===== config.mk =====
export PLATFORM = ihp-sg13g2
export DESIGN_NAME = gpio_dir_ctrl
export DESIGN_NICKNAME = d
export VERILOG_FILES = /design/src/rtl/gpio_dir_ctrl.sv
export SDC_FILE = /design/constraint.sdc
export NUM_CORES = 1
export LEC_CHECK = 0
export BUFFER_PORTS_ARGS = -buffer_cell sg13g2_buf_2
export CORE_ASPECT_RATIO = 1.4
export CORE_UTILIZATION = 30
export CTS_CLUSTER_SIZE = 6
export DETAILED_ROUTE_END_ITERATION = 8
export HOLD_SLACK_MARGIN = 0.08
export SLEW_MARGIN = 20
export SYNTH_ARGS = -nofsm -noshare
export SYNTH_HDL_FRONTEND = slang
export SYNTH_SLANG_ARGS = --single-unit

===== constraint.sdc =====
create_clock -name clk -period 1 [get_ports clk]
set_input_delay 0.2 -clock clk [delete_from_list [all_inputs] [get_ports clk]]
set_output_delay 0.2 -clock clk [all_outputs]
set_load 0.02 [all_outputs]

===== src/rtl/gpio_dir_ctrl.sv =====
// APB slave owning GPIO direction and output state. It sequences the one-cycle
// w1/r1 pulses that flip the per-pin RS direction flops and synchronises pad inputs.
module gpio_dir_ctrl #(
    parameter int NPINS = 8
) (
    input  logic             clk,
    input  logic             rst_n,
    input  logic             psel,
    input  logic             penable,
    input  logic             pwrite,
    input  logic [3:0]       paddr,
    input  logic [31:0]      pwdata,
    output logic [31:0]      prdata,
    output logic             pready,
    output logic             pslverr,
    input  logic [NPINS-1:0] gpio_in,
    output logic [NPINS-1:0] gpio_out,
    output logic [NPINS-1:0] dir,
    output logic [NPINS-1:0] w1,
    output logic [NPINS-1:0] r1
);
    typedef enum logic [1:0] {IDLE, ACCESS, PULSE, RESP} state_t;

    localparam logic [1:0] REG_DIR = 2'd0;
    localparam logic [1:0] REG_OUT = 2'd1;
    localparam logic [1:0] REG_IN  = 2'd2;
    localparam logic [1:0] REG_RSV = 2'd3;

    state_t           state_q, state_d;
    logic             wr_q, wr_d;
    logic             err_q, err_d;
    logic [1:0]       reg_q, reg_d;
    logic [NPINS-1:0] wdata_q, wdata_d;
    logic [NPINS-1:0] dir_q, dir_d;
    logic [NPINS-1:0] out_q, out_d;
    logic [NPINS-1:0] sync1_q, sync2_q;
    logic [NPINS-1:0] w1_q, w1_d;
    logic [NPINS-1:0] r1_q, r1_d;
    logic [31:0]      prdata_q, prdata_d;
    logic             pready_q, pready_d;
    logic             pslverr_q, pslverr_d;

    logic setup_err, setup_slow, slow_q;

    // Only the low NPINS bits of pwdata are meaningful.
    logic unused_pwdata;
    assign unused_pwdata = ^pwdata;

    assign setup_err  = (paddr[1:0] != 2'b00) || (paddr[3:2] == REG_RSV) ||
                        (pwrite && paddr[3:2] == REG_IN);
    assign setup_slow = !setup_err && (pwrite ? paddr[3:2] == REG_DIR : paddr[3:2] == REG_IN);
    assign slow_q     = !err_q && (wr_q ? reg_q == REG_DIR : reg_q == REG_IN);

    always_comb begin
        state_d   = state_q;
        wr_d      = wr_q;
        err_d     = err_q;
        reg_d     = reg_q;
        wdata_d   = wdata_q;
        dir_d     = dir_q;
        out_d     = out_q;
        w1_d      = '0;
        r1_d      = '0;
        prdata_d  = '0;
        pready_d  = 1'b0;
        pslverr_d = 1'b0;
        case (state_q)
            IDLE: begin
                if (psel && !penable) begin
                    state_d   = ACCESS;
                    wr_d      = pwrite;
                    err_d     = setup_err;
                    reg_d     = paddr[3:2];
                    wdata_d   = pwdata[NPINS-1:0];
                    // Fast transfers complete in the access cycle, so their response is staged now.
                    pready_d  = !setup_slow;
                    pslverr_d = setup_err;
                    if (!setup_err && !pwrite) begin
                        if (paddr[3:2] == REG_DIR)      prdata_d = 32'(dir_q);
                        else if (paddr[3:2] == REG_OUT) prdata_d = 32'(out_q);
                    end
                end
            end
            ACCESS: begin
                state_d = IDLE;
                if (psel && !err_q) begin
                    if (wr_q && reg_q == REG_OUT) begin
                        out_d = wdata_q;
                    end else if (slow_q) begin
                        state_d = PULSE;
                        if (wr_q) begin
                            w1_d = wdata_q & ~dir_q;
                            r1_d = ~wdata_q & dir_q;
                        end
                    end
                end
            end
            PULSE: begin
                // The pulse is already on the pins, so dir must follow even on abort.
                if (wr_q) dir_d = wdata_q;
                else      prdata_d = 32'(sync2_q);
                if (psel) begin
                    state_d  = RESP;
                    pready_d = 1'b1;
                end else begin
                    state_d  = IDLE;
                    prdata_d = '0;
                end
            end
            RESP: state_d = IDLE;
            default: state_d = IDLE;
        endcase
    end

    always_ff @(posedge clk or negedge rst_n) begin
        if (!rst_n) begin
            state_q   <= IDLE;
            wr_q      <= 1'b0;
            err_q     <= 1'b0;
            reg_q     <= 2'd0;
            wdata_q   <= '0;
            dir_q     <= '0;
            out_q     <= '0;
            sync1_q   <= '0;
            sync2_q   <= '0;
            w1_q      <= '0;
            r1_q      <= '0;
            prdata_q  <= '0;
            pready_q  <= 1'b0;
            pslverr_q <= 1'b0;
        end else begin
            state_q   <= state_d;
            wr_q      <= wr_d;
            err_q     <= err_d;
            reg_q     <= reg_d;
            wdata_q   <= wdata_d;
            dir_q     <= dir_d;
            out_q     <= out_d;
            sync1_q   <= gpio_in;
            sync2_q   <= sync1_q;
            w1_q      <= w1_d;
            r1_q      <= r1_d;
            prdata_q  <= prdata_d;
            pready_q  <= pready_d;
            pslverr_q <= pslverr_d;
        end
    end

    assign prdata   = prdata_q;
    assign pready   = pready_q;
    assign pslverr  = pslverr_q;
    assign gpio_out = out_q;
    assign dir      = dir_q;
    assign w1       = w1_q;
    assign r1       = r1_q;
endmodule


==> results of run 1 <==
## layout by cell type (no fill, tap or decap)
cell type,netlist,final
nand3_1,1,1
nand2_1,17,17
nand4_1,2,2
nor3_2,10,12
xnor2_1,1,1
mux2_1,20,20
or4_1,1,1
xor2_1,1,1
tielo,1,24
inv_1,27,35
nand2b_2,1,1
buf_1,28,14
nor3_1,14,12
nor2b_2,0,3
or3_1,1,1
buf_16,0,16
buf_2,3,74
nand2b_1,1,1
and2_1,1,1
o21ai_1,18,18
and4_1,1,1
nor2b_1,4,1
nor2_1,1,1
nor4_2,1,1
dlygate4sd3_1,0,11
dfrbpq_1,72,71
a21oi_1,1,1
buf_8,1,8
nand3b_1,2,2
a21o_1,8,8
dfrbpq_2,0,1
buf_4,3,7
## cells by family (layout without fill, tap and decap cells)
family / after synthesis / after routing / share of synthesized area, %
AO/OA/AOI/OAI: 27 / 27 / 5.214
XOR/XNOR: 2 / 2 / 0.5525
buffers and inverters: 62 / 165 / 8.460
flip-flops: 72 / 72 / 67.13
multiplexers: 20 / 20 / 6.906
other: 1 / 24 / 0.1381
AND/OR/NAND/NOR: 58 / 58 / 11.60
## repair_timing
item | 4_1_cts | 5_1_grt
setup buffers | 0 | 4
endpoints found under the setup margin | 0 | 23
endpoints found under the hold margin | 8 | 3
hold buffers | 8 | 3
gates resized for setup | 0 | 7
## stage by stage
| step | hold WS (ns) | utilization, % | worst slack (ns) | TNS, ns | std cells |
|---|---|---|---|---|---|
| after floorplan | 0.1836 | - | 0.08979 | 0 | 265 |
| after global placement | 0.1841 | 35.49 | 0.0005321 | 0 | 328 |
| after detailed placement | 0.1845 | 35.49 | -0.002411 | -0.002411 | 328 |
| after CTS | 0.08152 | 40.84 | 0.02193 | 0 | 361 |
| after global routing | 0.08121 | 41.51 | -0.01319 | -0.03225 | 368 |
| final | 0.1026 | 41.51 | 0.08805 | 0 | 368 |
## layer usage
layer,vias up,GRT usage [%],part of all wire [%]
Metal1,1051,-,-
Metal2,860,12.50,53
Metal3,14,7.896,46
Metal4,0,0,1.2
Metal5,-,0,0
## sequential cells by signal, summed over array words and instances, names as in the netlist
| register | count |
|---|---|
| wr_q | 1 |
| err_q | 1 |
| wdata_q | 8 |
| w1 | 8 |
| pslverr | 1 |
| pready | 1 |
| reg_q | 2 |
| sync1_q | 8 |
| r1 | 8 |
| sync2_q | 8 |
| dir | 8 |
| prdata | 8 |
| gpio_out | 8 |
| state_q | 2 |
## worst max-delay path: stages (launching register included)
cell      delay [ns]
dfrbpq_1        0.18
buf_1           0.11
nand3b_1        0.16
buf_4           0.13
nor3_1          0.11
a21o_1          0.10
## cell type report
type                            instances  area [sq um]
Timing Repair Buffer                  113          1219
Fill cell                            1029         10100
Multi-Input combinational cell        107          1301
Inverter                               27         147.0
Tie cell                               24         174.2
Clock inverter                          8         43.55
Sequential cell                        72          3529
Clock buffer                           17         749.3
## worst paths after layout
kind                       cells past startpoint  startpoint    endpoint  slack (ns)
max                                            5  state_q[0]   prdata[0]        0.09
min                                            2   pwdata[4]  wdata_q[4]        0.10
max reg2reg                                    5  state_q[0]   prdata[0]        0.09
min reg2reg                                    0  sync1_q[6]  sync2_q[6]        0.19
max in group asynchronous                      3       rst_n  sync2_q[5]        0.54
min in group asynchronous                      1       rst_n  sync2_q[0]        0.16
## power by group
| part | internal, mW | total [mW] | switching, mW |
|---|---|---|---|
| logic | 0.270 | 0.622 | 0.352 |
| clock network | 2.41 | 3.34 | 0.924 |
| registers | 4.19 | 4.33 | 0.139 |
| total | 6.87 | 8.29 | 1.41 |
==> impl_results.md, run 1 <==
- Status: finished with violations
- Violated checks: fanout limit
- Pwr Density: around 1200 nW/um^2
- Vias: roughly 1900
- TAP cells: 0
- VDD IR-drop max: 21.56 mV
- Post-DP HPWL: approximately 7700 microns
- CTS tree: built
- Mapped Cells: ~240
- Initial core utilization: 30.45%
- Synth cell count leaders: 72 x dfrbpq_1, 28 x buf_1, 27 x inv_1
- CTS sink cnt: 72
- Wire length on Metal4: 122 microns
- RePlAce Congestion: 0.5269
- Final setup viols: 0
- Post-Syn Area per Cell: approximately 22 sq um
- Worst-path clk slew: 0.03 ns
- Root Driver: buf_8
- Synth area leaders: dfrbpq_1 67%, mux2_1 6.9%, buf_1 3.9%
- Final Cycle Share: 91.19%
- CTS max path bufs: 2
- #FFs+latches synth: just over 70
- Top FF cell, synth: dfrbpq_1
- Routed length on Metal2: 5204 microns
- CP endpoint kind: flop
- Pre-antenna DRT Iters: 4
- Die X: 146.9 microns
- Skew final: 0.007504 ns
- Die Area: 28140 sq um
- Max-fanout violation count: 1
- Final Hold Vio Count: 0
- Boundary pin count: 115
- Max Slew Vio Count: 0
- Max Fclk: 1097 MHz
- Die Y-Extent: ~190 microns
- Crit path launch type: flop
- WS Path Type: reg -> reg
- Nets: about 400
- MaxCap Viol Count: 0
- Synth Warn #: 1
- Final Power: 8.287 mW
- CTS buffer count: 17
- Area leader, netlist: dfrbpq_1
- H-tree levels: 4
- Wirelength per Cell: roughly 27 microns
- Vias per inst: 5.231
- Most numerous cell in the Yosys netlist: dfrbpq_1
- Core Box Area: 17260 sq um
- Synthesized area: 5255 sq um
- Gr ovfl total: 0
- Leak: 689.2 nW
- Slew margin rel.: around 93%
- Post-synth top area share: 67.13%
- Iteration-0 DRC Markers: 158
- DRC: 0
- Initial antenna violation count: 0
- Count of cell types in the netlist: 28
- Seq/Total Area, Yosys: 67.13%
- Share of cells above drive strength 1: 33.42%
- Worst EP required: 1.17 ns
- Diode count: 0
- Later-pin clock latency in the skew report: around 0.29 ns
- Worst-margin pin slew: 0.1742 ns
- Routed Metal3 length: 4459 microns
- First-pass GRT wire length: roughly 15000 microns
- Final WL: 9786 microns
- Antenna Violating Nets Remaining: 0
- Final instance area: between 7000 and 8000 sq um
- Placement Cell Area: 6125 sq um
- Pin count of the biggest net entering global routing: 17
- Rows: 41
- HP Class: in -> reg
- GRT Total Usage: 4.963%
- Tmin final: 0.9119 ns
- Port bufs: 66
- Area Growth Syn to Fin: 36.33%
- Crit Path Max Fanout: 8
- Worst path arrival time: 1.09 ns
- Vias in the first global route: 2039
(Power assumes the default switching activity.)
==> run 2: changes to the inputs <==
--- a/config.mk
+++ b/config.mk
@@ -7,10 +7,11 @@
 export LEC_CHECK = 0
 export BUFFER_PORTS_ARGS = -buffer_cell sg13g2_buf_2
 export CORE_ASPECT_RATIO = 1.4
-export CORE_UTILIZATION = 30
+export CORE_UTILIZATION = 45
 export CTS_CLUSTER_SIZE = 6
 export DETAILED_ROUTE_END_ITERATION = 8
 export HOLD_SLACK_MARGIN = 0.08
+export PLACE_DENSITY = 0.78
 export SLEW_MARGIN = 20
 export SYNTH_ARGS = -nofsm -noshare
 export SYNTH_HDL_FRONTEND = slang
==> run 2 against run 1 <==
Compared with the run above:
- the run still ends with fanout limit unresolved
- largest power group unchanged
- count of clock-buffer cells in the layout is the same
- final cell count increased by 1.4%
- non-clock buffer count is 5 higher
- setup slack worse by 0.073 ns
- clock skew shrank 0.0039 ns
==> impl_results.md, run 2 (synthesis gave the netlist of run 1 again) <==
- Antenna Violating Nets Remaining: 0 (unchanged)
- Slew margin rel.: 90.80% (-2.3 points)
- Fillers: 550 (-47%)
- Worst-path clk slew: 0.03 ns (about the same)
- Sequential Power Share: 62.5% (+10 points)
- GRT Total Usage: 6.428% (+1.5 points)
- WS Path Type: in -> reg
- CTS sink cnt: 72 (unchanged)
- Crit path launch type: primary input
- Skew final: 0.003631 ns (-0.003873 ns)
- Tmin final: 0.9850 ns (+0.07304 ns)
- CP endpoint kind: flop
- Crit Path Max Fanout: 8 (unchanged)
- Pre-CTS setup slack: 0.01938 ns (+0.02179 ns)
- Vias: 1930 (+0.26%)
- Final Hold Vio Count: 0 (unchanged)
- Wirelength per Cell: 24.80 microns (-6.8%)
- Root Driver: buf_4
- Area Growth Syn to Fin: 30.39%
- Final WL: 9249 microns (-5.5%)
- VDD IR-drop max: 7.761 mV (-64%)
- Buf/Inv on CP: 3 (+1)
- Nets: 416 (+1.2%)
- RePlAce Congestion: 0.5527 (+4.9%)
- H-tree levels: 4 (unchanged)
- Final setup viols: 0 (unchanged)
- Vias in the first global route: 2011 (-1.4%)
- Die Area: 20570 sq um (-27%)
- Hold Slack: 0.1407 ns (+0.03804 ns)
- Die X: 126.3 microns (-14%)
- Status: finished with violations
- CP top delay family: buffers and inverters
- Max Fclk: 1015 MHz (-7.4%)
- Max-fanout violation count: 1 (unchanged)
- Pin count of the biggest net entering global routing: 17 (unchanged)
- Leak: 333.6 nW (-52%)
- Port bufs: 66 (unchanged)
- Setup_tns: 0 ns (unchanged)
- Worst setup margin: 0.01502 ns (-0.07304 ns)
- Gate power share: 9.0% (+1.5 points)
- Initial core utilization: 46.43% (+16 points)
- Vias per inst: 5.174 (-1.1%)
- Worst EP required: 1.21 ns (+0.04 ns)
- Pre-antenna DRT Iters: 4 (unchanged)
- CP cell instances: dlygate4sd3_1 -> buf_2 -> or4_1 -> nor4_2 -> buf_8 -> a21o_1
- Cell count after placement: 329 (+0.30%)
- Max Slew Vio Count: 0 (unchanged)
- MaxCap Viol Count: 0 (unchanged)
- Boundary pin count: 115 (unchanged)
- RSZ-0062 raised after global routing: false
- Later-pin clock latency in the skew report: 0.33 ns (+0.04 ns)
- DRC: 0 (unchanged)
- Violated checks: fanout limit
- Core Box Area: 11320 sq um (-34%)
- Most frequent cells in the layout: 74 x buf_2, 71 x dfrbpq_1, 35 x inv_1, 24 x tielo, 22 x buf_8
- P_int: 5.690 mW (-17%)
- P_sw: 1.225 mW (-13%)
- TAP cells: 0 (unchanged)
- Non-filler cells, final: 373 (+1.4%)
- First-pass GRT wire length: 13890 microns (-5.4%)
- Switching Share: 17.71% (+0.64 points)
- Commonest non-fill, non-tap cell in the layout: buf_2
- Rows: 33 (-20%)
- CTS buffer count: 17 (unchanged)
- Share of cells above drive strength 1: 30.83% (-2.6 points)
- Final Cycle Share: 98.50% (+7.3 points)
- CTS tree: built
- Final Power: 6.915 mW (-17%)
- Diode count: 0 (unchanged)
- Slowest cell delay on critical path: 0.36 ns (+0.18 ns)
- Worst-margin pin slew: 0.2307 ns (+0.05653 ns)
- Initial antenna violation count: 0 (unchanged)
- Worst path arrival time: 1.20 ns (+0.11 ns)
- Clock power frac: 28.5% (-12 points)
- Die Y-Extent: 162.9 microns (-15%)
- HP Class: in -> reg
- Gr ovfl total: 0 (unchanged)
- Iteration-0 DRC Markers: 108 (-32%)
- Critical-path top delay cell: dlygate4sd3_1
- Post-DP HPWL: 6788 microns (-12%)
- Pwr Density: 1009 nW/um^2 (-13%)
- CTS max path bufs: 2 (unchanged)
==> run 2: changes by cell type in the layout (fill, tap and decap cells not counted), moves of 2 or more <==
cell,before,now
buf_16,16,0
buf_4,7,4
nor3_1,12,14
nor3_2,12,10
buf_1,14,16
dlygate4sd3_1,11,19
buf_8,8,22
==> run 2: worst min-delay path, stage by stage <==
cell and delay (ns):
buf_2 0.06, buf_1 0.09, nand2b_1 0.05, a21oi_1 0.04
==> run 2: power groups by stage <==
stage	clock, mW	combinational, mW	sequential [mW]
final	1.97	0.623	4.32
after global routing	2.12	0.686	4.35
after CTS	2.00	0.616	4.32
after detailed placement	0	0.570	4.35
after global placement	0	0.554	4.35
after floorplan	0	0.289	4.38
==> run 2: path summary, 6_finish.rpt <==
path                             from  cells after the start  slack (ns)         end
setup / recovery             paddr[3]                      6        0.02   prdata[4]
hold / removal                   psel                      4        0.14  state_q[0]
setup reg to reg                 wr_q                      5        0.10       r1[4]
hold reg to reg            sync1_q[0]                      0        0.19  sync2_q[0]
max in group asynchronous       rst_n                      4        0.22  sync1_q[1]
min in group asynchronous       rst_n                      2        0.47      dir[7]
==> run 2: repair_timing <==
action,CTS,global route
setup buffers,0,0
endpoints found under the setup margin,0,10
gates resized for setup,0,3
hold endpoints to repair,18,2
hold buffers,18,1
==> run 2: layer usage <==
layer	vias to the layer above	share of wire, %	wire length (microns)	global-route usage [%]
Metal5	-	0	0	0
Metal4	0	1.1	98	0
Metal3	25	41	3774	9.245
Metal2	846	58	5376	17.48
Metal1	1059	-	-	-
==> run 2: layout make-up <==
class                      count  area (sq um)  share of cell area [%]
multi-input combinational    107          1283                   18.72
tie                           24         174.2                   2.542
clock buffer                  17         391.9                   5.720
clock inverter                 8         43.55                  0.6356
sequential                    72          3529                   51.51
inverter                      27         147.0                   2.145
timing repair buffer         118          1283                   18.72
==> run 2: stage by stage <==
stage          area (sq um)  util [%]
5_1_grt                6851     60.54
6_report               6851     60.54
2_1_floorplan          5421         -
3_5_place_dp           6096     53.87
4_1_cts                6826     60.32
3_3_place_gp           6096     53.87
==> run 3: changes to the inputs <==
--- a/config.mk
+++ b/config.mk
@@ -5,13 +5,14 @@
 export SDC_FILE = /design/constraint.sdc
 export NUM_CORES = 1
 export LEC_CHECK = 0
-export BUFFER_PORTS_ARGS = -buffer_cell sg13g2_buf_2
 export CORE_ASPECT_RATIO = 1.4
 export CORE_UTILIZATION = 45
 export CTS_CLUSTER_SIZE = 6
 export DETAILED_ROUTE_END_ITERATION = 8
+export DONT_BUFFER_PORTS = 1
 export HOLD_SLACK_MARGIN = 0.08
-export PLACE_DENSITY = 0.78
+export PLACE_DENSITY = 0.65
+export SKIP_CTS_REPAIR_TIMING = 1
 export SLEW_MARGIN = 20
 export SYNTH_ARGS = -nofsm -noshare
 export SYNTH_HDL_FRONTEND = slang
==> constraint.sdc (replaced) <==
create_clock -name clk -period 0.8 [get_ports clk]
set_input_delay 0.16 -clock clk [delete_from_list [all_inputs] [get_ports clk]]
set_output_delay 0.16 -clock clk [all_outputs]
set_load 0.02 [all_outputs]
==> run 3 against run 2 <==
Compared with the run above:
- via count down 8.0%
- count of clock-buffer cells in the layout up 7
- utilization up 0.37 points
- critical path type is now reg -> reg
- largest power group unchanged
- final cell count down 11%
- the run ends with hold timing, fanout limit, setup timing unresolved
- clock skew about the same
- clock power up 34%
- sequential power up 25%
- total power up 30%
- flip-flop and latch count unchanged
- worst hold slack worse by 0.21 ns
==> impl_results.md, run 3 (synthesis gave the netlist of run 1 again) <==
- Final WL: 9267 microns (+0.19%)
- GRT Total Usage: 6.038% (-0.39 points)
- Pwr Density: 1307 nW/um^2 (+29%)
- Final Cycle Share: 114.2%
- Worst EP required: 1.01 ns (-0.20 ns)
- P_sw: 1.600 mW (+31%)
- R2r endpoint: wdata_q[4]
- Max Slew Vio Count: 0 (unchanged)
- Clock power frac: 29.2% (+0.7 points)
- Pre-antenna DRT Iters: 4 (unchanged)
- Leak: 336.0 nW (+0.71%)
- HP Class: in -> async
- R2R setup slack: -0.11 ns (-0.21 ns)
- Die Y-Extent: 162.9 microns (unchanged)
- Worst Reg-to-Reg Cells: 5 (unchanged)
- Vias in the first global route: 1770 (-12%)
- Wire length on Metal4: 66 microns (-33%)
- Skew final: 0.003323 ns (-0.0003081 ns)
- Root Driver: buf_4
- Pin count of the biggest net entering global routing: 73 (+56)
- Commonest non-fill, non-tap cell in the layout: dfrbpq_1
- Worst path arrival time: 1.13 ns (-0.07 ns)
- Area Growth Syn to Fin: 31.18%
- Switching Share: 17.76% (+0.053 points)
- Fillers: 541 (-1.6%)
- Worst-margin pin slew: 0.3164 ns (+0.08572 ns)
- Diode count: 0 (unchanged)
- VDD IR-drop max: 9.715 mV (+25%)
- Vias: 1776 (-8.0%)
- Die Area: 20570 sq um (unchanged)
- Crit path from: state_q[0]
- Final setup viols: 46 (+46)
- Initial antenna violation count: 0 (unchanged)
- Pre-CTS setup slack: -0.06026 ns (-0.07964 ns)
- First-pass GRT wire length: 12760 microns (-8.1%)
- Port bufs: 0 (-100%)
- RSZ-0062 raised after global routing: true
- MaxCap Viol Count: 0 (unchanged)
- Max Fclk: 1095 MHz
- CTS sink cnt: 72 (unchanged)
- WS Path Type: reg -> reg
- Share of cells above drive strength 1: 28.10% (-2.7 points)
- Boundary pin count: 115 (unchanged)
- Nets: 367 (-12%)
- Slew margin rel.: 87.38% (-3.4 points)
- Status: finished with violations
- CTS tree: built
- Die X: 126.3 microns (unchanged)
- Antenna Violating Nets Remaining: 0 (unchanged)
- Worst setup margin: -0.1135 ns (-0.1286 ns)
- CTS max path bufs: 2 (unchanged)
- Hold Slack: -0.07325 ns (-0.2139 ns)
- Most frequent cells in the layout: 55 x dfrbpq_1, 38 x buf_8, 35 x inv_1, 24 x tielo
- Crit path launch type: flop
- Routed length on Metal2: 5436 microns (+1.1%)
- CTS buffer count: 17 (unchanged)
- P_int: 7.407 mW (+30%)
- Gate power share: 10.7% (+1.7 points)
- Post-DP HPWL: 6039 microns (-11%)
- Wirelength per Cell: 28.00 microns (+13%)
- CP endpoint kind: flop
- Core Box Area: 11320 sq um (unchanged)
- Worst-path clk slew: 0.03 ns (about the same)
- Gr ovfl total: 0 (unchanged)
- Routed Metal3 length: 3763 microns (-0.29%)
- Vias per inst: 5.366 (+3.7%)
- Crit Path Max Fanout: 6 (-2)
- Initial core utilization: 46.43% (unchanged)
- Rows: 33 (unchanged)
- DRC: 0 (unchanged)
- Iteration-0 DRC Markers: 94 (-13%)
- Sequential Power Share: 60.1% (-2.4 points)
- R2r startpoint: state_q[0]
- Max-fanout violation count: 2 (+1)
- TAP cells: 0 (unchanged)
- Final Hold Vio Count: 74 (+74)
- H-tree levels: 4 (unchanged)
- Later-pin clock latency in the skew report: 0.33 ns (about the same)
- Tmin final: 0.9135 ns
- Violated checks: hold timing, fanout limit, setup timing
- RePlAce Congestion: 0.5142 (-7.0%)
run 3: changes by cell type in the layout (fill, tap and decap cells not counted):
cell / before / now
buf_4: 4 / 6
nor3_2: 10 / 23
buf_2: 74 / 4
buf_1: 16 / 21
nor3_1: 14 / 1
buf_8: 22 / 38
dfrbpq_2: 1 / 17
dfrbpq_1: 71 / 55
dlygate4sd3_1: 19 / 23
buf_16: 0 / 1
run 3: stage by stage:
stage	power, mW	std cells	TNS [ns]	instance area, sq um	utilization (%)
2_1_floorplan	5.857	265	-0.7098	5478	-
6_report	9.007	331	-3.077	6893	60.91
4_1_cts	8.645	296	-2.525	5989	52.93
3_3_place_gp	5.991	264	-1.549	5503	48.63
5_1_grt	9.340	331	-6.121	6893	60.91
3_5_place_dp	6.009	264	-1.593	5503	48.63
run 3: per-layer routing:
layer / global-route usage (%) / up-vias / share of wire, %
Metal1: - / 975 / -
Metal3: 8.878 / 7 / 41
Metal5: 0 / - / 0
Metal4: 0 / 0 / 0.71
Metal2: 16.16 / 794 / 59
run 3: power groups by stage:
stage | sequential [mW] | combinational (mW) | clock (mW)
after CTS | 5.36 | 0.607 | 2.68
after global routing | 5.43 | 1.04 | 2.86
after detailed placement | 5.40 | 0.607 | 0
final | 5.41 | 0.965 | 2.63
after floorplan | 5.48 | 0.375 | 0
after global placement | 5.40 | 0.595 | 0
run 3: area by class of cell:
type	instances	area (sq um)	area share, %
tie cells	24	174.2	2.527
clock buffers	24	442.7	6.423
multi-input cells	107	1377	19.98
flip-flops and latches	72	3558	51.62
repair buffers	69	1150	16.69
inverters	27	147.0	2.132
clock inverters	8	43.55	0.6317
run 3: how the worst max path moves through the flow:
stage                       to  slack (ns)  cells past startpoint
finish              wdata_q[4]       -0.11                      5
global route        wdata_q[4]       -0.15                      5
CTS                      w1[0]       -0.10                      5
detailed placement       r1[7]       -0.06                      5
global placement     prdata[4]       -0.06                      4
floorplan                 wr_q       -0.03                      5
run 3: critical path, cell delays in order, from the launching register on:
cell and delay, ns:
dfrbpq_2 0.19, buf_2 0.08, buf_8 0.07, or3_1 0.20, buf_8 0.11, mux2_1 0.14
